This run uses the IHP SG13G2 PDK with a modified .lib file. The gates' delay, capacitance and power values were changed, so the results differ from those of the original IHP SG13G2. The other PDK files (.lef, .gds, wire RC) are unchanged.

## src/rtl/instr_fetch_unit_if.sv

```systemverilog
// Fetch-unit bus: instruction-memory handshake, decoder controls and the instruction view.
// master = fetch unit; slave = memory/decoder side (testbench, datapath).
interface instr_fetch_unit_if;
    logic        imem_req;
    logic [31:0] imem_addr;
    logic [31:0] imem_rdata;
    logic        imem_ready;
    logic        stall;
    logic        retire;
    logic        branch;
    logic        zero;
    logic [1:0]  jump;
    logic [31:0] jr_target;
    logic [31:0] pc;
    logic [31:0] pc_plus4;
    logic [31:0] instr;
    logic [5:0]  op_field;
    logic [5:0]  funct;
    logic        instr_valid;
    logic        addr_err;
    logic [31:0] instr_count;

    modport master (
        output imem_req, imem_addr,
        input  imem_rdata, imem_ready, stall, retire, branch, zero, jump, jr_target,
        output pc, pc_plus4, instr, op_field, funct, instr_valid, addr_err, instr_count
    );

    modport slave (
        input  imem_req, imem_addr,
        output imem_rdata, imem_ready, stall, retire, branch, zero, jump, jr_target,
        input  pc, pc_plus4, instr, op_field, funct, instr_valid, addr_err, instr_count
    );
endinterface

```

## src/rtl/instr_fetch_unit.sv

```systemverilog
// MIPS PC/fetch stage: BOOT -> FETCH (waits on imem_ready, >=1 cycle) -> ISSUE (waits on retire).
// Backpressure: stall freezes ISSUE entirely; imem_addr stays at pc until memory responds.
module instr_fetch_unit #(
    parameter logic [31:0] RESET_PC = 32'h0000_0000
) (
    input  logic            clk,
    input  logic            reset,
    instr_fetch_unit_if.master bus
);
    typedef enum logic [1:0] {BOOT = 2'd0, FETCH = 2'd1, ISSUE = 2'd2} state_t;

    state_t      state, stateNext;
    logic [31:0] pc, instr, instrCount;
    logic [31:0] pcPlus4, nextPc, branchOffset;
    logic        instrValid, addrErr;
    logic        captureInstr, doRetire, jrMisaligned;

    assign pcPlus4      = pc + 32'd4;
    assign branchOffset = {{14{instr[15]}}, instr[15:0], 2'b00};

    always_ff @(posedge clk or posedge reset) begin
        if (reset) state <= BOOT;
        else       state <= stateNext;
    end

    always_comb begin
        stateNext    = state;
        bus.imem_req = 1'b0;
        captureInstr = 1'b0;
        doRetire     = 1'b0;
        case (state)
            BOOT:  stateNext = FETCH;
            FETCH: begin
                bus.imem_req = 1'b1;
                if (bus.imem_ready) begin
                    captureInstr = 1'b1;
                    stateNext    = ISSUE;
                end
            end
            ISSUE: begin
                if (bus.retire && !bus.stall) begin
                    doRetire  = 1'b1;
                    stateNext = FETCH;
                end
            end
            default: stateNext = BOOT;
        endcase
    end

    // Jump encodings beat branch; 2'b11 behaves as sequential/branch.
    always_comb begin
        nextPc       = pcPlus4;
        jrMisaligned = 1'b0;
        case (bus.jump)
            2'b01: nextPc = {pcPlus4[31:28], instr[25:0], 2'b00};
            2'b10: begin
                nextPc       = {bus.jr_target[31:2], 2'b00};
                jrMisaligned = |bus.jr_target[1:0];
            end
            default: if (bus.branch && bus.zero) nextPc = pcPlus4 + branchOffset;
        endcase
    end

    always_ff @(posedge clk or posedge reset) begin
        if (reset) begin
            pc         <= RESET_PC;
            instr      <= 32'h0;
            instrValid <= 1'b0;
            addrErr    <= 1'b0;
            instrCount <= 32'h0;
        end else begin
            if (captureInstr) begin
                instr      <= bus.imem_rdata;
                instrValid <= 1'b1;
            end
            if (doRetire) begin
                pc         <= nextPc;
                instrValid <= 1'b0;
                instrCount <= instrCount + 32'd1;
                if (jrMisaligned) addrErr <= 1'b1;
            end
        end
    end

    assign bus.imem_addr   = pc;
    assign bus.pc          = pc;
    assign bus.pc_plus4    = pcPlus4;
    assign bus.instr       = instr;
    assign bus.op_field    = instr[31:26];
    assign bus.funct       = instr[5:0];
    assign bus.instr_valid = instrValid;
    assign bus.addr_err    = addrErr;
    assign bus.instr_count = instrCount;
endmodule

```

## src/flat_wrapper.sv

```systemverilog
// flat-port wrapper written by rule: the top's interface ports become plain ports
module instr_fetch_unit_flat 
#(
    parameter logic [31:0] RESET_PC = 32'h0000_0000
)
  (clk, reset, bus_imem_req, bus_imem_addr, bus_imem_rdata, bus_imem_ready, bus_stall, bus_retire, bus_branch, bus_zero, bus_jump, bus_jr_target, bus_pc, bus_pc_plus4, bus_instr, bus_op_field, bus_funct, bus_instr_valid, bus_addr_err, bus_instr_count);
  instr_fetch_unit_if bus_i ();
  input  logic clk;
  input  logic reset;
  output wire logic [$bits(bus_i.imem_req)-1:0] bus_imem_req;
  output wire logic [$bits(bus_i.imem_addr)-1:0] bus_imem_addr;
  input wire logic [$bits(bus_i.imem_rdata)-1:0] bus_imem_rdata;
  input wire logic [$bits(bus_i.imem_ready)-1:0] bus_imem_ready;
  input wire logic [$bits(bus_i.stall)-1:0] bus_stall;
  input wire logic [$bits(bus_i.retire)-1:0] bus_retire;
  input wire logic [$bits(bus_i.branch)-1:0] bus_branch;
  input wire logic [$bits(bus_i.zero)-1:0] bus_zero;
  input wire logic [$bits(bus_i.jump)-1:0] bus_jump;
  input wire logic [$bits(bus_i.jr_target)-1:0] bus_jr_target;
  output wire logic [$bits(bus_i.pc)-1:0] bus_pc;
  output wire logic [$bits(bus_i.pc_plus4)-1:0] bus_pc_plus4;
  output wire logic [$bits(bus_i.instr)-1:0] bus_instr;
  output wire logic [$bits(bus_i.op_field)-1:0] bus_op_field;
  output wire logic [$bits(bus_i.funct)-1:0] bus_funct;
  output wire logic [$bits(bus_i.instr_valid)-1:0] bus_instr_valid;
  output wire logic [$bits(bus_i.addr_err)-1:0] bus_addr_err;
  output wire logic [$bits(bus_i.instr_count)-1:0] bus_instr_count;
  assign bus_imem_req = bus_i.imem_req;
  assign bus_imem_addr = bus_i.imem_addr;
  assign bus_i.imem_rdata = bus_imem_rdata;
  assign bus_i.imem_ready = bus_imem_ready;
  assign bus_i.stall = bus_stall;
  assign bus_i.retire = bus_retire;
  assign bus_i.branch = bus_branch;
  assign bus_i.zero = bus_zero;
  assign bus_i.jump = bus_jump;
  assign bus_i.jr_target = bus_jr_target;
  assign bus_pc = bus_i.pc;
  assign bus_pc_plus4 = bus_i.pc_plus4;
  assign bus_instr = bus_i.instr;
  assign bus_op_field = bus_i.op_field;
  assign bus_funct = bus_i.funct;
  assign bus_instr_valid = bus_i.instr_valid;
  assign bus_addr_err = bus_i.addr_err;
  assign bus_instr_count = bus_i.instr_count;
  instr_fetch_unit #(.RESET_PC(RESET_PC)) u_core (.clk(clk), .reset(reset), .bus(bus_i));
endmodule
```

## config.mk

```make
export PLATFORM = ihp-sg13g2
export DESIGN_NAME = instr_fetch_unit_flat
export DESIGN_NICKNAME = d
export VERILOG_FILES = /design/src/rtl/instr_fetch_unit_if.sv /design/src/rtl/instr_fetch_unit.sv /design/src/flat_wrapper.sv
export SDC_FILE = /design/constraint.sdc
export NUM_CORES = 1
export LEC_CHECK = 0
export ABC_AREA = 1
export BUFFER_PORTS_ARGS = -buffer_cell sg13g2_buf_2
export CAP_MARGIN = 20
export CORE_MARGIN = 22
export CORE_UTILIZATION = 45
export CTS_BUF_LIST = sg13g2_buf_2 sg13g2_buf_4 sg13g2_buf_8
export DETAILED_ROUTE_END_ITERATION = 10
export GPL_ROUTABILITY_DRIVEN = 0
export LIB_FILES = /design/modified/sg13g2_stdcell_typ_1p20V_25C.lib
export PLACE_DENSITY = 0.77
export SLEW_MARGIN = 40
export SYNTH_ARGS = -nofsm -noshare
export SYNTH_HDL_FRONTEND = slang
export SYNTH_SLANG_ARGS = --single-unit
export TNS_END_PERCENT = 1
```

## constraint.sdc

```tcl
create_clock -name clk -period 5 [get_ports clk]
set_clock_uncertainty 0.15 [all_clocks]
set_input_delay 0.75 -clock clk [delete_from_list [all_inputs] [get_ports clk]]
set_output_delay 0.75 -clock clk [all_outputs]
set_load 0.005 [all_outputs]
```

## ihp-sg13g2_excerpts/config.mk

```make
# Some lines of ihp-sg13g2/config.mk
# A value set with ?= is a default, which the design's own settings replace.
export DONT_USE_CELLS += \
sg13g2_lgcp_1 \
sg13g2_sighold \
sg13g2_slgcp_1 \
sg13g2_dfrbp_2
export IO_PLACER_V ?= Metal2
export IO_PLACER_H ?= Metal3
export MIN_ROUTING_LAYER    ?= Metal2
export MAX_ROUTING_LAYER    ?= Metal5
```

## ihp-sg13g2_excerpts/tech.lef

```lef
# Some lines of ihp-sg13g2/lef/sg13g2_tech.lef
LAYER Metal1
  TYPE ROUTING ;
  DIRECTION HORIZONTAL ;
  PITCH 0.42 ;
  WIDTH 0.16 ;
END Metal1
LAYER Metal2
  TYPE ROUTING ;
  DIRECTION VERTICAL ;
  PITCH 0.48 ;
  WIDTH 0.20 ;
END Metal2
LAYER Metal3
  TYPE ROUTING ;
  DIRECTION HORIZONTAL ;
  PITCH 0.42 ;
  WIDTH 0.20 ;
END Metal3
LAYER Metal4
  TYPE ROUTING ;
  DIRECTION VERTICAL ;
  PITCH 0.48 ;
  WIDTH 0.20 ;
END Metal4
LAYER Metal5
  TYPE ROUTING ;
  DIRECTION HORIZONTAL ;
  PITCH 0.42 ;
  WIDTH 0.20 ;
END Metal5
# Some lines of ihp-sg13g2/lef/sg13g2_stdcell.lef
SITE CoreSite
  CLASS CORE ;
  SIZE 0.48 BY 3.78 ;
END CoreSite
```

## ihp-sg13g2_excerpts/setRC.tcl

```tcl
# Some lines of ihp-sg13g2/setRC.tcl
# kohm/um and pF/um, for estimates until the routed wires are extracted.
set_layer_rc -layer Metal2 -resistance 2.53519E-03 -capacitance 1.69121E-04
set_layer_rc -layer Metal3 -resistance 1.54329E-03 -capacitance 1.82832E-04
set_layer_rc -layer Metal4 -resistance 6.31424E-04 -capacitance 1.66454E-04
set_layer_rc -layer Metal5 -resistance 6.84051E-04 -capacitance 8.57431E-05
set_wire_rc -signal -resistance 2.07259E-03 -capacitance 1.73072E-04
set_wire_rc -clock -resistance 2.48603E-03 -capacitance 1.44812E-04
```

## ihp-sg13g2_excerpts/modified/cells.lib

```liberty
/* modified .lib: these are not the original PDK's values */
/* An excerpt, not the whole library; the values are the modified ones that the flow read. Cells:
   for some kinds of gate, the type with the most total area after synthesis of the first run. Some
   cells of the worst setup path after layout of the first run are included. Delay tables are given
   for some arcs of that path, cut to the rows and columns near its slews and loads. Of an arc's
   conditions, only those that set its delay on the path are kept. The other tables are samples, cut
   to their first index points. Other cells, attributes and tables are omitted. */
/* /design/modified/sg13g2_stdcell_typ_1p20V_25C.lib (modified) */
library (sg13g2_stdcell_typ_1p20V_25C) {
  delay_model : table_lookup;
  capacitive_load_unit (1,pf);
  leakage_power_unit : "1pW";
  time_unit : "1ns";
  voltage_unit : "1V";
  nom_voltage : 1.2;
  power_lut_template (POWER_7x7ds1) {
    variable_1 : input_transition_time;
    variable_2 : total_output_net_capacitance;
  }
  lu_table_template (TIMING_DELAY_7x7ds1) {
    variable_1 : input_net_transition;
    variable_2 : total_output_net_capacitance;
  }
  power_lut_template (passive_POWER_7x1ds1) {
    variable_1 : input_transition_time;
  }
  cell (sg13g2_a21oi_1) {
    area : 9.072;
    cell_leakage_power : 215.217;
    pin (Y) {
      direction : "output";
      function : "!((A1*A2)+B1)";
      timing () {
        related_pin : "A1";
        timing_sense : negative_unate;
        timing_type : combinational;
        cell_rise (TIMING_DELAY_7x7ds1) {
          index_1 ("0.0186, 0.0966");
          index_2 ("0.001, 0.0234");
          values ( \
            "0.0384664, 0.146536", \
            "0.0595712, 0.173153" \
          );
        }
      }
    }
    pin (A1) {
      direction : "input";
      capacitance : 0.00265225;
    }
    pin (A2) {
      direction : "input";
      capacitance : 0.00268355;
    }
    pin (B1) {
      direction : "input";
      capacitance : 0.0025329;
    }
  }
  cell (sg13g2_and2_1) {
    area : 9.072;
    cell_leakage_power : 246.322;
    pin (X) {
      direction : "output";
      function : "(A*B)";
      timing () {
        related_pin : "A";
        timing_sense : positive_unate;
        timing_type : combinational;
        cell_rise (TIMING_DELAY_7x7ds1) {
          index_1 ("0.0186, 0.0966");
          index_2 ("0.001, 0.0234");
          values ( \
            "0.0397785, 0.0810492", \
            "0.0590923, 0.100947" \
          );
        }
      }
    }
    pin (A) {
      direction : "input";
      capacitance : 0.00305107;
    }
    pin (B) {
      direction : "input";
      capacitance : 0.00304334;
    }
  }
  cell (sg13g2_buf_1) {
    area : 7.2576;
    cell_leakage_power : 207.396;
    pin (X) {
      direction : "output";
      function : "A";
    }
    pin (A) {
      direction : "input";
      capacitance : 0.00224076;
    }
  }
  cell (sg13g2_buf_2) {
    area : 9.072;
    pin (X) {
      direction : "output";
      function : "A";
      timing () {
        related_pin : "A";
        timing_sense : positive_unate;
        timing_type : combinational;
        cell_rise (TIMING_DELAY_7x7ds1) {
          index_1 ("0.0186, 0.0966, 0.174");
          index_2 ("0.001, 0.0468");
          values ( \
            "0.0381264, 0.0858174", \
            "0.0635857, 0.112012", \
            "0.0800584, 0.129492" \
          );
        }
      }
    }
    pin (A) {
      direction : "input";
      capacitance : 0.00259307;
    }
  }
  cell (sg13g2_dfrbpq_1) {
    area : 48.9888;
    cell_leakage_power : 495.201;
    pin (Q) {
      direction : "output";
      function : "IQ";
      timing () {
        related_pin : "CLK";
        timing_sense : non_unate;
        timing_type : rising_edge;
        cell_rise (TIMING_DELAY_7x7ds1) {
          index_1 ("0.0186, 0.0966");
          index_2 ("0.001, 0.0234, 0.039, 0.0648");
          values ( \
            "0.0828454, 0.117425, 0.140382, 0.178473", \
            "0.102758, 0.137642, 0.160661, 0.198562" \
          );
        }
      }
    }
    pin (CLK) {
      direction : "input";
      capacitance : 0.00329592;
      internal_power () {
        rise_power (passive_POWER_7x1ds1) {
          index_1 ("0.0186, 0.0966, 0.174");
          values ( \
            "0.00850604, 0.00820859, 0.00822891" \
          );
        }
      }
    }
    pin (D) {
      direction : "input";
      capacitance : 0.00168935;
    }
    pin (RESET_B) {
      direction : "input";
      capacitance : 0.00605313;
    }
    ff (IQ,IQN) {
      clear : "RESET_B'";
      clocked_on : "CLK";
      next_state : "D";
    }
  }
  cell (sg13g2_inv_1) {
    area : 5.4432;
    cell_leakage_power : 127.896;
    pin (Y) {
      direction : "output";
      function : "!(A)";
      timing () {
        related_pin : "A";
        timing_sense : negative_unate;
        timing_type : combinational;
        cell_rise (TIMING_DELAY_7x7ds1) {
          index_1 ("0.0186, 0.0966");
          index_2 ("0.001, 0.0234, 0.039");
          values ( \
            "0.0201534, 0.083199, 0.125574", \
            "0.0390367, 0.124831, 0.168895" \
          );
        }
      }
    }
    pin (A) {
      direction : "input";
      capacitance : 0.0025807;
    }
  }
  cell (sg13g2_mux2_1) {
    area : 18.144;
    cell_leakage_power : 379.362;
    pin (X) {
      direction : "output";
      function : "(!S*A0)+(S*A1)";
      timing () {
        related_pin : "A0";
        timing_sense : positive_unate;
        timing_type : combinational;
        cell_rise (TIMING_DELAY_7x7ds1) {
          index_1 ("0.0186, 0.0966, 0.174");
          index_2 ("0.001, 0.0234, 0.039");
          values ( \
            "0.0552114, 0.104564, 0.135585", \
            "0.0800298, 0.129615, 0.160704", \
            "0.0969185, 0.147128, 0.178316" \
          );
        }
      }
    }
    pin (A0) {
      direction : "input";
      capacitance : 0.00319763;
    }
    pin (A1) {
      direction : "input";
      capacitance : 0.0033173;
    }
    pin (S) {
      direction : "input";
      capacitance : 0.00580786;
    }
  }
  cell (sg13g2_nand2_1) {
    area : 7.2576;
    cell_leakage_power : 97.4947;
    pin (Y) {
      direction : "output";
      function : "!(A*B)";
    }
    pin (A) {
      direction : "input";
      capacitance : 0.00360741;
    }
    pin (B) {
      direction : "input";
      capacitance : 0.00372265;
    }
  }
  cell (sg13g2_nand2b_2) {
    area : 14.5152;
    pin (Y) {
      direction : "output";
      function : "!(!A_N*B)";
      timing () {
        related_pin : "A_N";
        timing_sense : positive_unate;
        timing_type : combinational;
        cell_fall (TIMING_DELAY_7x7ds1) {
          index_1 ("0.0966, 0.174");
          index_2 ("0.001, 0.0468");
          values ( \
            "0.101581, 0.188104", \
            "0.123287, 0.210875" \
          );
        }
      }
    }
    pin (A_N) {
      direction : "input";
      capacitance : 0.0027496;
    }
    pin (B) {
      direction : "input";
      capacitance : 0.00701958;
    }
  }
  cell (sg13g2_nor2_1) {
    area : 7.2576;
    cell_leakage_power : 174.139;
    pin (Y) {
      direction : "output";
      function : "!(A+B)";
    }
    pin (A) {
      direction : "input";
      capacitance : 0.00310149;
    }
    pin (B) {
      direction : "input";
      capacitance : 0.00297744;
    }
  }
  cell (sg13g2_nor3_2) {
    area : 16.3296;
    pin (Y) {
      direction : "output";
      function : "!(A+B+C)";
      timing () {
        related_pin : "C";
        timing_sense : negative_unate;
        timing_type : combinational;
        cell_rise (TIMING_DELAY_7x7ds1) {
          index_1 ("0.0186, 0.0966, 0.174");
          index_2 ("0.001, 0.0468");
          values ( \
            "0.0407422, 0.223103", \
            "0.0611841, 0.248898", \
            "0.0737362, 0.275834" \
          );
        }
      }
    }
    pin (A) {
      direction : "input";
      capacitance : 0.00587488;
    }
    pin (B) {
      direction : "input";
      capacitance : 0.00586684;
    }
    pin (C) {
      direction : "input";
      capacitance : 0.00568329;
    }
  }
  cell (sg13g2_o21ai_1) {
    area : 9.072;
    cell_leakage_power : 182.362;
    pin (Y) {
      direction : "output";
      function : "!((A1+A2)*B1)";
      timing () {
        related_pin : "A1";
        timing_sense : negative_unate;
        timing_type : combinational;
        cell_rise (TIMING_DELAY_7x7ds1) {
          index_1 ("0.0186, 0.0966");
          index_2 ("0.001, 0.0234, 0.039");
          values ( \
            "0.0380997, 0.127467, 0.188661", \
            "0.0543485, 0.145938, 0.207293" \
          );
        }
      }
      internal_power () {
        related_pin : "B1";
        rise_power (POWER_7x7ds1) {
          index_1 ("0.0186, 0.0966, 0.174");
          index_2 ("0.001, 0.0234, 0.039");
          values ( \
            "0.00157079, 0.00204713, 0.00204006", \
            "0.00142854, 0.00182821, 0.00186435", \
            "0.00156606, 0.00169404, 0.00182051" \
          );
        }
      }
    }
    pin (A1) {
      direction : "input";
      capacitance : 0.00370871;
    }
    pin (A2) {
      direction : "input";
      capacitance : 0.00367466;
    }
    pin (B1) {
      direction : "input";
      capacitance : 0.00353059;
    }
  }
  cell (sg13g2_or2_1) {
    area : 9.072;
    cell_leakage_power : 238.982;
    pin (X) {
      direction : "output";
      function : "(A+B)";
      timing () {
        related_pin : "B";
        timing_sense : positive_unate;
        timing_type : combinational;
        cell_fall (TIMING_DELAY_7x7ds1) {
          index_1 ("0.0186, 0.0966");
          index_2 ("0.001, 0.0234, 0.039");
          values ( \
            "0.0567708, 0.0995247, 0.12319", \
            "0.0778648, 0.12119, 0.145069" \
          );
        }
      }
    }
    pin (A) {
      direction : "input";
      capacitance : 0.0021725;
    }
    pin (B) {
      direction : "input";
      capacitance : 0.00202147;
    }
  }
  cell (sg13g2_tielo) {
    area : 7.2576;
    cell_leakage_power : 57.848;
    pin (L_LO) {
      direction : "output";
      function : "0";
    }
  }
  cell (sg13g2_xnor2_1) {
    area : 14.5152;
    cell_leakage_power : 387.586;
    pin (Y) {
      direction : "output";
      function : "!(A^B)";
      internal_power () {
        related_pin : "B";
        rise_power (POWER_7x7ds1) {
          index_1 ("0.0186, 0.0966, 0.174");
          index_2 ("0.001, 0.0234, 0.039");
          values ( \
            "0.00851149, 0.00847611, 0.00828301", \
            "0.00815069, 0.00831938, 0.00827839", \
            "0.00815666, 0.00833429, 0.00827545" \
          );
        }
      }
    }
    pin (A) {
      direction : "input";
      capacitance : 0.00685858;
    }
    pin (B) {
      direction : "input";
      capacitance : 0.00620774;
    }
  }
  cell (sg13g2_xor2_1) {
    area : 14.5152;
    pin (X) {
      direction : "output";
      function : "(A^B)";
      timing () {
        related_pin : "B";
        timing_sense : positive_unate;
        timing_type : combinational;
        when : "!A";
        cell_rise (TIMING_DELAY_7x7ds1) {
          index_1 ("0.0186, 0.0966");
          index_2 ("0.0234, 0.039");
          values ( \
            "0.111841, 0.160719", \
            "0.13026, 0.179552" \
          );
        }
      }
    }
    pin (A) {
      direction : "input";
      capacitance : 0.00700923;
    }
    pin (B) {
      direction : "input";
      capacitance : 0.00626544;
    }
  }
}
```

(results with the modified .lib)
Word-level counts from Yosys, hierarchy flattened --
Cells that the tools add are included.
Cells by class: equality and inequality tests 6, $add $sub $neg 3, multipliers 0, bitwise gates (word level) 0, div/mod/pow operators 0, magnitude comparators 0, shift operators 0, muxes and demuxes 13, reduce and logical (&&, ||, !) cells 8
Operators by type and width (count):
- $pmux W32 S2 | 1
- $add A32 B1 Y32 const B | 1
- $add A32 B3 Y32 const B | 1
- $add A32 B32 Y32 | 1
- $mux W32 | 1
- $mux W1 | 8
- $pmux W2 S3 | 1
- $eq A2 B1 Y1 const B | 2
- $eq A2 B2 Y1 const B | 2
- $mux W2 | 2
- $reduce_and A2 Y1 | 2
- $logic_and A1 B1 Y1 | 2
- $logic_not A2 Y1 | 1
- $ne A2 B1 Y1 const B | 1
- $ne A2 B2 Y1 const B | 1
- $reduce_bool A2 Y1 | 1
- $reduce_or A2 Y1 | 1
- $logic_not A1 Y1 | 1
Storage, ports and cells: input bits 73, bits in read-only memories 0, memory bits (writable) 0, memories kept 0, output and inout bits 175, flip-flop bits (word level) 100, logic and storage cells 36, bits in latches 0

Depth between registers and ports, before layout --
Gate-level depths: netlist of the first run.
depth after elaboration 5, depth in mapped cells 30, mapped depth without buffers 30

Worst setup path after synthesis of the first run --
OpenSTA, ideal clock, no wires.
kind register -> output, start point register u_core.pc[2], in the netlist u_core.bus.imem_addr[2], end point output bus_pc_plus4[31], required time 4.100 ns, cell stages (with the launch flop) 22, arrival 1.967 ns, buffers on the path 0, slack 2.133 ns, cells stage by stage dfrbpq_1 -> nand2_2 -> nor3_2 -> nand3_1 -> nand2b_2 -> or2_1 -> or2_2 -> nor2_2 -> nand4_1 -> nor2_2 -> nand2_2 -> nor2_2 -> nand3_1 -> nor3_2 -> nand2_2 -> nor2_2 -> nand2_2 -> nor2_2 -> nand4_1 -> nor2_2 -> nand2_1 -> xnor2_1
Between the ends: cells in the longest elaborated chain, start to end 1
Ends and longest elaborated chain:
- from (decl) | line instr_fetch_unit.sv:13 | logic [31:0] pc, instr, instrCount;
- from (signal assigned) | line instr_fetch_unit.sv:77 | pc <= nextPc;
- $add A32 B3 Y32 | line instr_fetch_unit.sv:18 | assign pcPlus4 = pc + 32'd4;
- to (decl) | line flat_wrapper.sv:21 | output wire logic [$bits(bus_i.pc_plus4)-1:0] bus_pc_plus4;
No other way between the ends.

Worst setup path in the final report of the first run --
start point register u_core.pc[2], in the netlist u_core.bus.imem_addr[2], end point output bus_pc_plus4[30]
The elaborated chain is that of the path after synthesis.

The excerpt's cells in the synthesized netlist of the first run --
Instances and area:
- dfrbpq_1 | count 98, total area 4800.9 um2
- xnor2_1 | count 79, total area 1146.7 um2
- o21ai_1 | count 69, total area 626.0 um2
- inv_1 | count 104, total area 566.1 um2
- nor2_1 | count 75, total area 544.3 um2
- buf_1 | count 74, total area 537.1 um2
- nand2_1 | count 73, total area 529.8 um2
- a21oi_1 | count 53, total area 480.8 um2
- mux2_1 | count 16, total area 290.3 um2
- xor2_1 | count 16, total area 232.2 um2
- and2_1 | count 9, total area 81.6 um2
- nor3_2 | count 3, total area 49.0 um2
- or2_1 | count 2, total area 18.1 um2
- nand2b_2 | count 1, total area 14.5 um2
- tielo | count 1, total area 7.3 um2
- types not in the excerpt (18) | count 124, total area 1457.7 um2
- all cells | count 797, total area 11382.5 um2

Cell delays on the worst setup path of the routed design of the first run --
Extracted parasitics: loads include the wires, and delays are computed at the effective capacitance, not at the whole load.
Launch: kind register -> output, launch clock arrival 0.1475 ns
Arc by arc:
- dfrbpq_1 | pins CLK->Q, edge in and out rise->rise, wire delay to the input 0.0000 ns, input transition 0.0209 ns, load 0.0339 pF, arc delay 0.1334 ns
- nand2_2 | pins A->Y, edge in and out rise->fall, wire delay to the input 0.0001 ns, input transition 0.0758 ns, load 0.0193 pF, arc delay 0.0740 ns
- nor3_2 | pins C->Y, edge in and out fall->rise, wire delay to the input 0.0002 ns, input transition 0.0622 ns, load 0.0241 pF, arc delay 0.1455 ns
- nand3_1 | pins A->Y, edge in and out rise->fall, wire delay to the input 0.0005 ns, input transition 0.1605 ns, load 0.0121 pF, arc delay 0.1357 ns
- nand2b_2 | pins A_N->Y, edge in and out fall->fall, wire delay to the input 0.0002 ns, input transition 0.1141 ns, load 0.0103 pF, arc delay 0.1241 ns
- or2_1 | pins B->X, edge in and out fall->fall, wire delay to the input 0.0000 ns, input transition 0.0412 ns, load 0.0103 pF, arc delay 0.0806 ns
- or2_2 | pins B->X, edge in and out fall->fall, wire delay to the input 0.0001 ns, input transition 0.0317 ns, load 0.0169 pF, arc delay 0.0971 ns
- nor2_2 | pins B->Y, edge in and out fall->rise, wire delay to the input 0.0002 ns, input transition 0.0344 ns, load 0.0258 pF, arc delay 0.0995 ns
- nand4_1 | pins A->Y, edge in and out rise->fall, wire delay to the input 0.0006 ns, input transition 0.1065 ns, load 0.0152 pF, arc delay 0.1700 ns
- nor2_2 | pins B->Y, edge in and out fall->rise, wire delay to the input 0.0002 ns, input transition 0.1661 ns, load 0.0157 pF, arc delay 0.1101 ns
- nand2_2 | pins A->Y, edge in and out rise->fall, wire delay to the input 0.0001 ns, input transition 0.0912 ns, load 0.0140 pF, arc delay 0.0673 ns
- nor2_2 | pins B->Y, edge in and out fall->rise, wire delay to the input 0.0000 ns, input transition 0.0518 ns, load 0.0163 pF, arc delay 0.0794 ns
- nand3_1 | pins A->Y, edge in and out rise->fall, wire delay to the input 0.0001 ns, input transition 0.0759 ns, load 0.0172 pF, arc delay 0.1387 ns
- nor3_2 | pins C->Y, edge in and out fall->rise, wire delay to the input 0.0002 ns, input transition 0.1363 ns, load 0.0154 pF, arc delay 0.1290 ns
- nand2_2 | pins A->Y, edge in and out rise->fall, wire delay to the input 0.0002 ns, input transition 0.1234 ns, load 0.0149 pF, arc delay 0.0763 ns
- nor2_2 | pins B->Y, edge in and out fall->rise, wire delay to the input 0.0002 ns, input transition 0.0583 ns, load 0.0146 pF, arc delay 0.0766 ns
- nand2_2 | pins A->Y, edge in and out rise->fall, wire delay to the input 0.0001 ns, input transition 0.0709 ns, load 0.0131 pF, arc delay 0.0597 ns
- nor2_2 | pins B->Y, edge in and out fall->rise, wire delay to the input 0.0001 ns, input transition 0.0474 ns, load 0.0245 pF, arc delay 0.1012 ns
- nand4_1 | pins A->Y, edge in and out rise->fall, wire delay to the input 0.0003 ns, input transition 0.1029 ns, load 0.0166 pF, arc delay 0.1783 ns
- nor2_2 | pins B->Y, edge in and out fall->rise, wire delay to the input 0.0003 ns, input transition 0.1771 ns, load 0.0116 pF, arc delay 0.0966 ns
- xor2_1 | pins B->X, edge in and out rise->rise, wire delay to the input 0.0001 ns, input transition 0.0779 ns, load 0.0271 pF, arc delay 0.1373 ns
- buf_2 | pins A->X, edge in and out rise->rise, wire delay to the input 0.0001 ns, input transition 0.1342 ns, load 0.0134 pF, arc delay 0.0848 ns
At the end point: arrival 2.5469 ns, required time 4.1000 ns, slack 1.5531 ns

(results with the modified .lib)
==> results.json, run 1 <==
{
  "drv_cap": 0,
  "final_net_count": 1118,
  "cp_slowest_cell": "nand4_1",
  "wl_metal4_um": 713,
  "path_depth": 21,
  "ys_types": 33,
  "maxSlewHeadroom_pct": 84.67,
  "fin_crit_sh_pct": 68.94,
  "antenna_found_initial": 0,
  "cp_common_cell": "nor2_2",
  "drtIter0Drc": 424,
  "maxSlewViolCount": 0,
  "clock.fmax_ghz": 0.2901,
  "clk_path_buf_depth": 2,
  "grtUsageTotal_pct": 9.455,
  "p_total_mw": 3.611,
  "grt_pass1_wl_mm": 44.27,
  "dr.pass1.iters": 4,
  "critPathTopFamily": "simple AND/OR/NAND/NOR gates",
  "startpoint_type": "flip-flop",
  "coreArea_um2": 24620,
  "drive_gt1_share_pct": 27.81,
  "cts_sinks": 98,
  "p_seq_share_pct": 34.7,
  "htreeDepth": 4,
  "nWellTaps": 0,
  "netlist_top_cells_area": "dfrbpq_1 (42%), xnor2_1 (10%), o21ai_1 (5.5%)",
  "outcome": "finished, violations left",
  "numCtsBuffers": 17,
  "setup_viol": 0,
  "cp_data_required_time_ns": 4.10,
  "initial_utilization_pct": 46.23,
  "power_switching_mw": 1.436,
  "violations": "fanout limit",
  "critical-path-max-stage-delay_ns": 0.18,
  "worstMarginPinSlew_ns": 0.3845,
  "cp-end-kind": "output pin",
  "r2r_end": "u_core.bus.imem_addr[31]$_DFFE_PP0P_",
  "cts_tree": "done",
  "power.density_nw_per_um2": 257.2,
  "die_h_um": 203.1,
  "internal_power_mw": 2.174,
  "drv_fanout": 1,
  "peakVddDrop_v": 0.005066,
  "hold_viol": 0,
  "ys_ff_latch": 98,
  "io_pins": 248,
  "syn-cell-area_um2": 11380,
  "vias": 5907,
  "final_common_cell": "buf_2",
  "p_clk_share_pct": 15.8,
  "critical_path_class": "flip-flop to output pin",
  "synth_top_area_share_pct": 42.18,
  "combPwrFrac_pct": 49.4,
  "overflow": 0,
  "dieArea_um2": 41230,
  "cp_max_fo": 6,
  "synthToLayoutAreaGrowth_pct": 23.33,
  "rows": 41,
  "ys.flop_type": "dfrbpq_1",
  "syn_avg_cell_area_um2": 14.28,
  "setup_tns_ns": 0,
  "via_per_inst": 5.588,
  "synth_compound_area_share_pct": 16.68,
  "io_buffers": 241,
  "yosys_warnings": 1,
  "routedLengthmetal2_mm": 16.13,
  "min_path_type": "flip-flop to flip-flop",
  "muxShareOfSynthArea_pct": 2.550,
  "leakagePower_nw": 856.8,
  "crit_buf_inv": 1,
  "r2r.worst_path.cells": 27,
  "wirelength_mm": 29.53,
  "rr_startpoint": "u_core.bus.imem_addr[2]$_DFFE_PP0P_",
  "fin_area_um2": 14040,
  "placed_area_um2": 13420,
  "synth_comb_area_leader": "compound AO/OA/AOI/OAI gates",
  "antenna_cells": 0,
  "grt_max_degree": 17,
  "clk_latency_ns": 0.15,
  "rrSetupSlack_ns": 2.10,
  "die_width_um": 203.1,
  "ant_nets": 0,
  "crit_arrival_ns": 2.55,
  "dpl.hpwl_mm": 24.83,
  "drc": 0,
  "holdWs_ns": 0.0002694,
  "fin_crit_ns": 3.447,
  "final_cell_mix": "buf_2 (241), inv_1 (104), dfrbpq_1 (98)",
  "synth_xor_area_share_pct": 12.11,
  "metal3WireLength_mm": 12.70,
  "critPathLaunch": "u_core.bus.imem_addr[2]$_DFFE_PP0P_",
  "detail_route.wl_per_cell_um": 27.94,
  "synth_top_cell_by_area": "dfrbpq_1",
  "cts_setup_buffers": 0,
  "crit_chain": "nand2_2 > nor3_2 > nand3_1 > nand2b_2 > or2_1 > or2_2 > nor2_2 > nand4_1 > nor2_2 > nand2_2 > nor2_2 > nand3_1 > nor3_2 > nand2_2 > nor2_2 > nand2_2 > nor2_2 > nand4_1 > nor2_2 > xor2_1 > buf_2",
  "clockRootBuffer": "buf_8",
  "grt_pass1_vias": 6082,
  "yosysSeqAreaShare_pct": 42.18,
  "synth-simple-area-share_pct": 15.81,
  "rsz0062_at_grt": "false",
  "p_sw_share_pct": 39.78,
  "clkSlewWorstSetupHoldPaths_ns": 0.02,
  "min_from": "u_core.bus.instr_count[27]$_DFFE_PP0P_",
  "syn_inst": 797,
  "endpoint": "bus_pc_plus4[30]"
}
[cells in the mapped netlist (16+ instances only)]
cell        n
o21ai_1    69
a21oi_1    53
inv_1     104
buf_1      74
a22oi_1    28
a221oi_1   30
xnor2_1    79
mux2_1     16
nand2_1    73
xor2_1     16
nor2_1     75
dfrbpq_1   98
[cell type report]
| type | count | area (um2) |
|---|---|---|
| clock buffers | 31 | 604.2 |
| inverters | 106 | 584.2 |
| repair buffers | 302 | 2638 |
| tie cells | 6 | 43.55 |
| multi-input cells | 514 | 5369 |
| flip-flops and latches | 98 | 4801 |
| fillers | 1402 | 10580 |
[cell families (layout without fill, tap and decap cells)]
group / after synthesis / after routing
buffers and inverters: 184 / 439
XOR/XNOR: 95 / 95
AO/OA/AOI/OAI: 184 / 184
other: 1 / 6
multiplexers: 16 / 16
flip-flops: 98 / 98
AND/OR/NAND/NOR: 219 / 219
[layer usage]
layer | part of all wire [%] | global-route usage, %
Metal2 | 55 | 24.13
Metal3 | 43 | 14.55
Metal4 | 2.4 | 0.2458
Metal5 | 0 | 0
[through the flow]
step                std cells  setup WS, ns  utilization, %
global route             1057         1.268           57.02
detailed placement       1025         1.699           54.50
finish                   1057         1.553           57.02
floorplan                 802         2.133               -
global placement         1025         1.750           54.50
CTS                      1057         1.526           57.02
[sequential cells by signal, indices dropped and copies added (netlist names)]
register,count
u_core.bus.imem_addr,30
u_core.bus.instr_count,32
u_core.bus.instr_valid,1
u_core.state,2
u_core.bus.instr,32
u_core.bus.addr_err,1
[worst min path at each step]
| stage | endpoint | slack [ns] | cells past startpoint |
|---|---|---|---|
| global route | u_core.bus.instr_count[27]$_DFFE_PP0P_ | 0.007 | 1 |
| CTS | u_core.bus.instr_count[30]$_DFFE_PP0P_ | 0.001 | 1 |
| floorplan | u_core.bus.instr_count[31]$_DFFE_PP0P_ | -0.01 | 1 |
| detailed placement | u_core.bus.instr_count[31]$_DFFE_PP0P_ | -0.004 | 1 |
| global placement | u_core.bus.instr_count[31]$_DFFE_PP0P_ | -0.009 | 1 |
| finish | u_core.bus.instr_count[27]$_DFFE_PP0P_ | 0.0003 | 1 |
[power groups by stage]
| stage | Combinational, mW | Clock (mW) | Sequential, mW |
|---|---|---|---|
| finish | 1.78 | 0.571 | 1.25 |
| global route | 1.98 | 0.610 | 1.29 |
| CTS | 1.79 | 0.581 | 1.26 |
| detailed placement | 1.79 | 0 | 1.26 |
| global placement | 1.76 | 0 | 1.25 |
| floorplan | 1.17 | 0 | 1.22 |
[timing repair]
item | in CTS | in global routing
gates resized for setup | 0 | 0
endpoints found under the hold margin | 1 | 0
hold buffers | 1 | 0
[worst register-to-register path: stages (launching register included)]
cell	delay, ns
dfrbpq_1	0.13
nand2_2	0.07
nor3_2	0.15
nand3_1	0.14
nand2b_2	0.12
or2_1	0.08
or2_2	0.10
nor2_2	0.10
nand4_1	0.17
nor2_2	0.11
nand2_2	0.07
nor2_2	0.08
nand3_1	0.14
nor3_2	0.13
nand2_2	0.08
nor2_2	0.08
nand2_2	0.06
nor2_2	0.10
nand4_1	0.18
nor2_2	0.10
xor2_1	0.14
nor2_1	0.06
nor3_1	0.09
o21ai_1	0.04
nor2_2	0.05
xnor2_1	0.04
o21ai_1	0.05
and2_1	0.05
Note: power is estimated with default switching activity, not from simulation.
==> run 2: changes to the inputs <==
Settings changed: ABC_AREA 1 to 0, PLACE_DENSITY 0.77 to 0.74.
Clock period 5 ns to 3.3 ns, I/O delays scaled along.
(results with the modified .lib)
==> run 2 against run 1 <==
Against the previous run:
- the run still ends with fanout limit unresolved
- utilization shrank 4.3 points
- via count grew 37%
- non-clock buffer count grew 48
- synthesized cell count grew 29%
- clock-buffer cell count is the same
- synthesized area grew 26%
- total power grew 60%
- clock power grew 54%
- critical endpoint is now u_core.bus.imem_addr[26]$_DFFE_PP0P_
==> results.json, run 2 <==
{
  "drive_gt1_share_pct": 22.02,
  "yosysMostFrequentCell": "buf_1",
  "min_from": "u_core.bus.instr_count[28]$_DFFE_PP0P_",
  "worstMarginPinSlew_ns": 0.4776,
  "crit_arrival_ns": 2.39,
  "synth_top_area_share_pct": 33.53,
  "critical_path_class": "flip-flop to flip-flop",
  "min_path_type": "flip-flop to flip-flop",
  "final_net_count": 1328,
  "final_cell_mix": "buf_2 (241), buf_1 (108), dfrbpq_1 (98)",
  "dp.cells": 1235,
  "die_width_um": 222.4,
  "ys_ff_latch": 98,
  "rsz0062_at_grt": "false",
  "min_path_cells": 1,
  "io_buffers": 241,
  "grtUsageTotal_pct": 10.47,
  "routedLengthmetal2_mm": 20.03,
  "numCtsBuffers": 17,
  "cts_sinks": 98,
  "drv_cap": 0,
  "p_seq_share_pct": 33.1,
  "antenna_cells": 0,
  "synth_commonest_cells": "buf_1 (118), dfrbpq_1 (98), nand2_1 (87), nor2_1 (79), o21ai_1 (66)",
  "syn-cell-area_um2": 14320,
  "syn_inst": 1028,
  "r2r.worst_path.cells": 13,
  "setup_tns_ns": 0,
  "utilization_pct": 52.75,
  "p_sw_share_pct": 41.13,
  "placed_area_um2": 16070,
  "metal3WireLength_mm": 17.47,
  "drtIter0Drc": 556,
  "ys_types": 36,
  "syn_avg_cell_area_um2": 13.93,
  "drv_fanout": 1,
  "final_common_cell": "buf_2",
  "ys.flop_type": "dfrbpq_1",
  "ant_nets": 0,
  "synth_top_cell_by_area": "dfrbpq_1",
  "synthToLayoutAreaGrowth_pct": 16.55,
  "rows": 47,
  "r2r_end": "u_core.bus.imem_addr[26]$_DFFE_PP0P_",
  "multiInputGateArea_um2": 8003,
  "clkSlewWorstSetupHoldPaths_ns": 0.03,
  "clock.fmax_ghz": 0.4070,
  "power_switching_mw": 2.383,
  "drc": 0,
  "yosysSeqAreaShare_pct": 33.53,
  "hold_viol": 0,
  "netlist_top_cells_area": "dfrbpq_1 (34%), mux2_1 (7.7%), xnor2_1 (6.5%)",
  "cp-end-kind": "flip-flop",
  "io_pins": 248,
  "grt_pass1_vias": 8158,
  "maxSlewHeadroom_pct": 80.95,
  "violations": "fanout limit",
  "leakagePower_nw": 1143,
  "power.density_nw_per_um2": 347.1,
  "initial_utilization_pct": 45.26,
  "rr_startpoint": "u_core.bus.imem_addr[2]$_DFFE_PP0P_",
  "htreeDepth": 4,
  "clk_latency_ns": 0.15,
  "clk_path_buf_depth": 2,
  "hold_end": "u_core.bus.instr_count[28]$_DFFE_PP0P_",
  "setup_viol": 0,
  "rrSetupSlack_ns": 0.84,
  "combPwrFrac_pct": 51.8,
  "regArea_um2": 4801,
  "overflow": 0,
  "cp_data_required_time_ns": 3.24,
  "via_per_inst": 6.389,
  "dr.pass1.iters": 5,
  "antenna_found_initial": 0,
  "detail_route.wl_per_cell_um": 30.92,
  "fillers": 1911,
  "finalNonFillerCells": 1267,
  "coreArea_um2": 31640,
  "maxSlewViolCount": 0,
  "dieArea_um2": 49460,
  "internal_power_mw": 3.409,
  "p_clk_share_pct": 15.1,
  "wirelength_mm": 39.18,
  "clockRootBuffer": "buf_8",
  "yosys_warnings": 1,
  "p_total_mw": 5.793,
  "grt_pass1_wl_mm": 58.63,
  "grt_max_degree": 17,
  "nWellTaps": 0,
  "outcome": "finished, violations left",
  "wl_metal4_mm": 1.630,
  "cts_tree": "done",
  "peakVddDrop_v": 0.006910,
  "cp_max_fo": 8,
  "die_h_um": 222.4,
  "fin_area_um2": 16690,
  "dpl.hpwl_mm": 32.09,
  "vias": 8095,
  "fin_crit_sh_pct": 74.46,
  "startpoint_type": "flip-flop",
  "fin_crit_ns": 2.457
}
## run 2: layout make-up
| class | instances | share of cell area [%] |
|---|---|---|
| clock buffers | 31 | 3.620 |
| inverters | 46 | 1.500 |
| multi-input cells | 736 | 47.96 |
| flip-flops and latches | 98 | 28.77 |
| tie cells | 6 | 0.2609 |
| repair buffers | 350 | 17.90 |
## run 2: worst max path at each step
stage / start / to / cells past startpoint
final: u_core.bus.imem_addr[2]$_DFFE_PP0P_ / u_core.bus.imem_addr[26]$_DFFE_PP0P_ / 13
after global routing: u_core.bus.imem_addr[2]$_DFFE_PP0P_ / u_core.bus.imem_addr[26]$_DFFE_PP0P_ / 13
after CTS: u_core.bus.imem_addr[5]$_DFFE_PP0P_ / bus_pc_plus4[31] / 10
after detailed placement: u_core.bus.imem_addr[2]$_DFFE_PP0P_ / u_core.bus.imem_addr[26]$_DFFE_PP0P_ / 13
after global placement: bus_retire / u_core.bus.instr_count[31]$_DFFE_PP0P_ / 12
after floorplan: reset / u_core.bus.addr_err$_DFFE_PP0P_ / 1
## run 2: power groups by stage
stage,Clock [mW],Combinational (mW),Sequential (mW)
3_3_place_gp,0,2.92,1.91
2_1_floorplan,0,2.13,1.81
3_5_place_dp,0,2.97,1.93
4_1_cts,0.893,2.98,1.92
6_report,0.877,3.00,1.92
5_1_grt,0.932,3.29,1.97
## run 2: worst max-delay path, cell delays in order (launching register included)
cell,delay [ns]
dfrbpq_1,0.11
buf_1,0.09
buf_1,0.12
nor4_2,0.08
a221oi_1,0.25
nand4_1,0.15
o21ai_1,0.09
nand4_1,0.30
a221oi_1,0.43
a21o_2,0.19
nand2_2,0.10
mux2_2,0.14
mux2_1,0.10
nand4_1,0.08
## run 2: repair_timing
item,CTS,global route
endpoints found under the setup margin,0,0
gates resized for setup,0,0
hold endpoints to repair,1,0
setup buffers,0,0
hold buffers,1,0
## run 2: stage by stage
stage	hold slack [ns]	setup WS (ns)
after floorplan	-0.01003	0.7452
after global placement	-0.008958	1.029
after detailed placement	-0.008558	0.9487
after CTS	0.0008478	0.8789
after global routing	0.01070	0.6758
final	0.0004060	0.8428
## run 2: layer usage
layer   vias to the layer above  share of wire (%)  GRT usage [%]
Metal1                     4037                  -              -
Metal2                     3780                 51          26.23
Metal3                      272                 45          16.57
Metal4                        6                4.2         0.1906
Metal5                        -               0.11              0
## run 2: cell families after synthesis
logic type	share of synthesized area, %
AOI/OAI and AO/OA	14.16
xor gates and xnor gates	9.124
buffers and inverters	10.53
DFF	33.53
muxes	8.148
other	0.05069
and+or+nand+nor	24.46
==> run 3: changes to the inputs <==
Settings changed: PLACE_DENSITY 0.74 to 0.77.
Clock period 3.3 ns to 2.1 ns, I/O delays scaled along.
(results with the modified .lib)
==> run 3 against run 2 <==
Against the previous run:
- the flow still finishes with violations (fanout limit)
- critical path depth down 3
- register-to-register slack got worse by 0.72 ns
- first-iteration DRC count increased by 10%
- wire length hardly changed
- sequential share of layout area shrank 0.25 points
- worst hold slack improved by 0.00058 ns
- global-route usage fell by 0.089 points
- critical endpoint is now bus_pc_plus4[31]
==> results.json, run 3 (synthesized netlist as in run 2, its figures left out) <==
{
  "antenna_cells": 0,
  "fin_crit_sh_pct": 94.94,
  "cp_data_required_time_ns": 1.63,
  "hold_end": "u_core.bus.instr_count[30]$_DFFE_PP0P_",
  "rows": 47,
  "final_cell_mix": "buf_2 (244), buf_1 (122), dfrbpq_1 (98)",
  "io_pins": 248,
  "min_path_type": "flip-flop to flip-flop",
  "leakagePower_nw": 1143,
  "drv_cap": 0,
  "synthToLayoutAreaGrowth_pct": 17.56,
  "maxSlewHeadroom_pct": 85.92,
  "io_buffers": 241,
  "grt_pass1_wl_mm": 57.98,
  "detail_route.wl_per_cell_um": 30.49,
  "grt_pass1_vias": 7999,
  "p_total_mw": 9.102,
  "dpl.hpwl_mm": 32.42,
  "hold_viol": 0,
  "clockRootBuffer": "buf_8",
  "min_path_cells": 1,
  "dp.cells": 1252,
  "cp_max_fo": 6,
  "drv_fanout": 1,
  "wl_metal4_mm": 1.821,
  "wirelength_mm": 39.18,
  "final_common_cell": "buf_2",
  "die_h_um": 222.4,
  "via_per_inst": 6.307,
  "coreArea_um2": 31640,
  "rsz0062_at_grt": "false",
  "routedLengthmetal2_mm": 19.71,
  "clk_latency_ns": 0.15,
  "clk_path_buf_depth": 2,
  "cts_sinks": 98,
  "dieArea_um2": 49460,
  "setup_viol": 0,
  "fin_area_um2": 16830,
  "overflow": 0,
  "startpoint_type": "flip-flop",
  "vias": 8104,
  "cp-end-kind": "output pin",
  "crit_arrival_ns": 1.53,
  "outcome": "finished, violations left",
  "nWellTaps": 0,
  "critical_path_class": "flip-flop to output pin",
  "cts_tree": "done",
  "placed_area_um2": 16200,
  "worstMarginPinSlew_ns": 0.3530,
  "numCtsBuffers": 17,
  "grtUsageTotal_pct": 10.39,
  "power.density_nw_per_um2": 540.7,
  "final_net_count": 1346,
  "finalNonFillerCells": 1285,
  "rr_startpoint": "u_core.bus.imem_addr[3]$_DFFE_PP0P_",
  "metal3WireLength_mm": 17.54,
  "dr.pass1.iters": 5,
  "maxSlewViolCount": 0,
  "drive_gt1_share_pct": 22.10,
  "clock.fmax_ghz": 0.5016,
  "drtIter0Drc": 614,
  "violations": "fanout limit",
  "critPathLaunch": "u_core.bus.imem_addr[3]$_DFFE_PP0P_",
  "htreeDepth": 4,
  "min_from": "u_core.bus.instr_count[30]$_DFFE_PP0P_",
  "rrSetupSlack_ns": 0.12,
  "setup_tns_ns": 0,
  "die_width_um": 222.4,
  "initial_utilization_pct": 45.26,
  "fin_crit_ns": 1.994,
  "r2r.worst_path.cells": 13,
  "ant_nets": 0,
  "peakVddDrop_v": 0.04737,
  "grt_max_degree": 17,
  "r2r_end": "u_core.bus.imem_addr[29]$_DFFE_PP0P_",
  "utilization_pct": 53.21,
  "drc": 0,
  "antenna_found_initial": 0,
  "clkSlewWorstSetupHoldPaths_ns": 0.02
}
run 3: per-stage QoR:
step           hold slack (ns)  worst slack, ns
3_3_place_gp         -0.005836           0.1766
2_1_floorplan         -0.01003           0.1749
5_1_grt               0.007227          0.02133
4_1_cts               0.003999          0.09419
6_report             0.0009832           0.1064
3_5_place_dp         -0.003893          0.09200
run 3: repair_timing:
action	CTS	global route
hold endpoints to repair	1	0
endpoints found under the setup margin	0	5
hold buffers	1	0
setup buffers	0	1
resized for setup	0	0
run 3: how the worst max path moves through the flow:
stage / endpoint / slack [ns] / cells after the start
finish: bus_pc_plus4[31] / 0.11 / 10
global route: u_core.bus.imem_addr[27]$_DFFE_PP0P_ / 0.02 / 13
CTS: u_core.bus.imem_addr[19]$_DFFE_PP0P_ / 0.09 / 13
detailed placement: u_core.bus.imem_addr[25]$_DFFE_PP0P_ / 0.09 / 13
global placement: u_core.bus.instr_count[31]$_DFFE_PP0P_ / 0.18 / 12
floorplan: u_core.bus.instr_count[31]$_DFFE_PP0P_ / 0.17 / 13
run 3: critical path: stages, from the launching register on:
cell and delay (ns):
dfrbpq_1 0.13, nand4_1 0.22, or4_1 0.22, buf_1 0.09, nor2_1 0.09, nand2_1 0.08
nor3_1 0.22, nand2_1 0.11, xor2_1 0.08, inv_1 0.07, buf_2 0.07
run 3: layout make-up:
cell class / count / area [um2]
clock buffers: 31 / 604.2
fillers: 1864 / 14800
inverters: 46 / 252.2
multi-input cells: 736 / 8003
flip-flops and latches: 98 / 4801
tie cells: 6 / 43.55
repair buffers: 368 / 3130
run 3: report_power, final:
part / internal, mW / total, mW / switching [mW]
sequential: 2.56 / 3.01 / 0.444
combinational: 2.00 / 4.73 / 2.73
clock: 0.810 / 1.37 / 0.558
run 3: per-layer routing:
layer / vias to the layer above / GRT usage (%) / share of wire, %
Metal1: 4071 / - / -
Metal5: - / 0 / 0.25
Metal2: 3714 / 25.42 / 50
Metal3: 301 / 16.68 / 45
Metal4: 18 / 0.4630 / 4.6
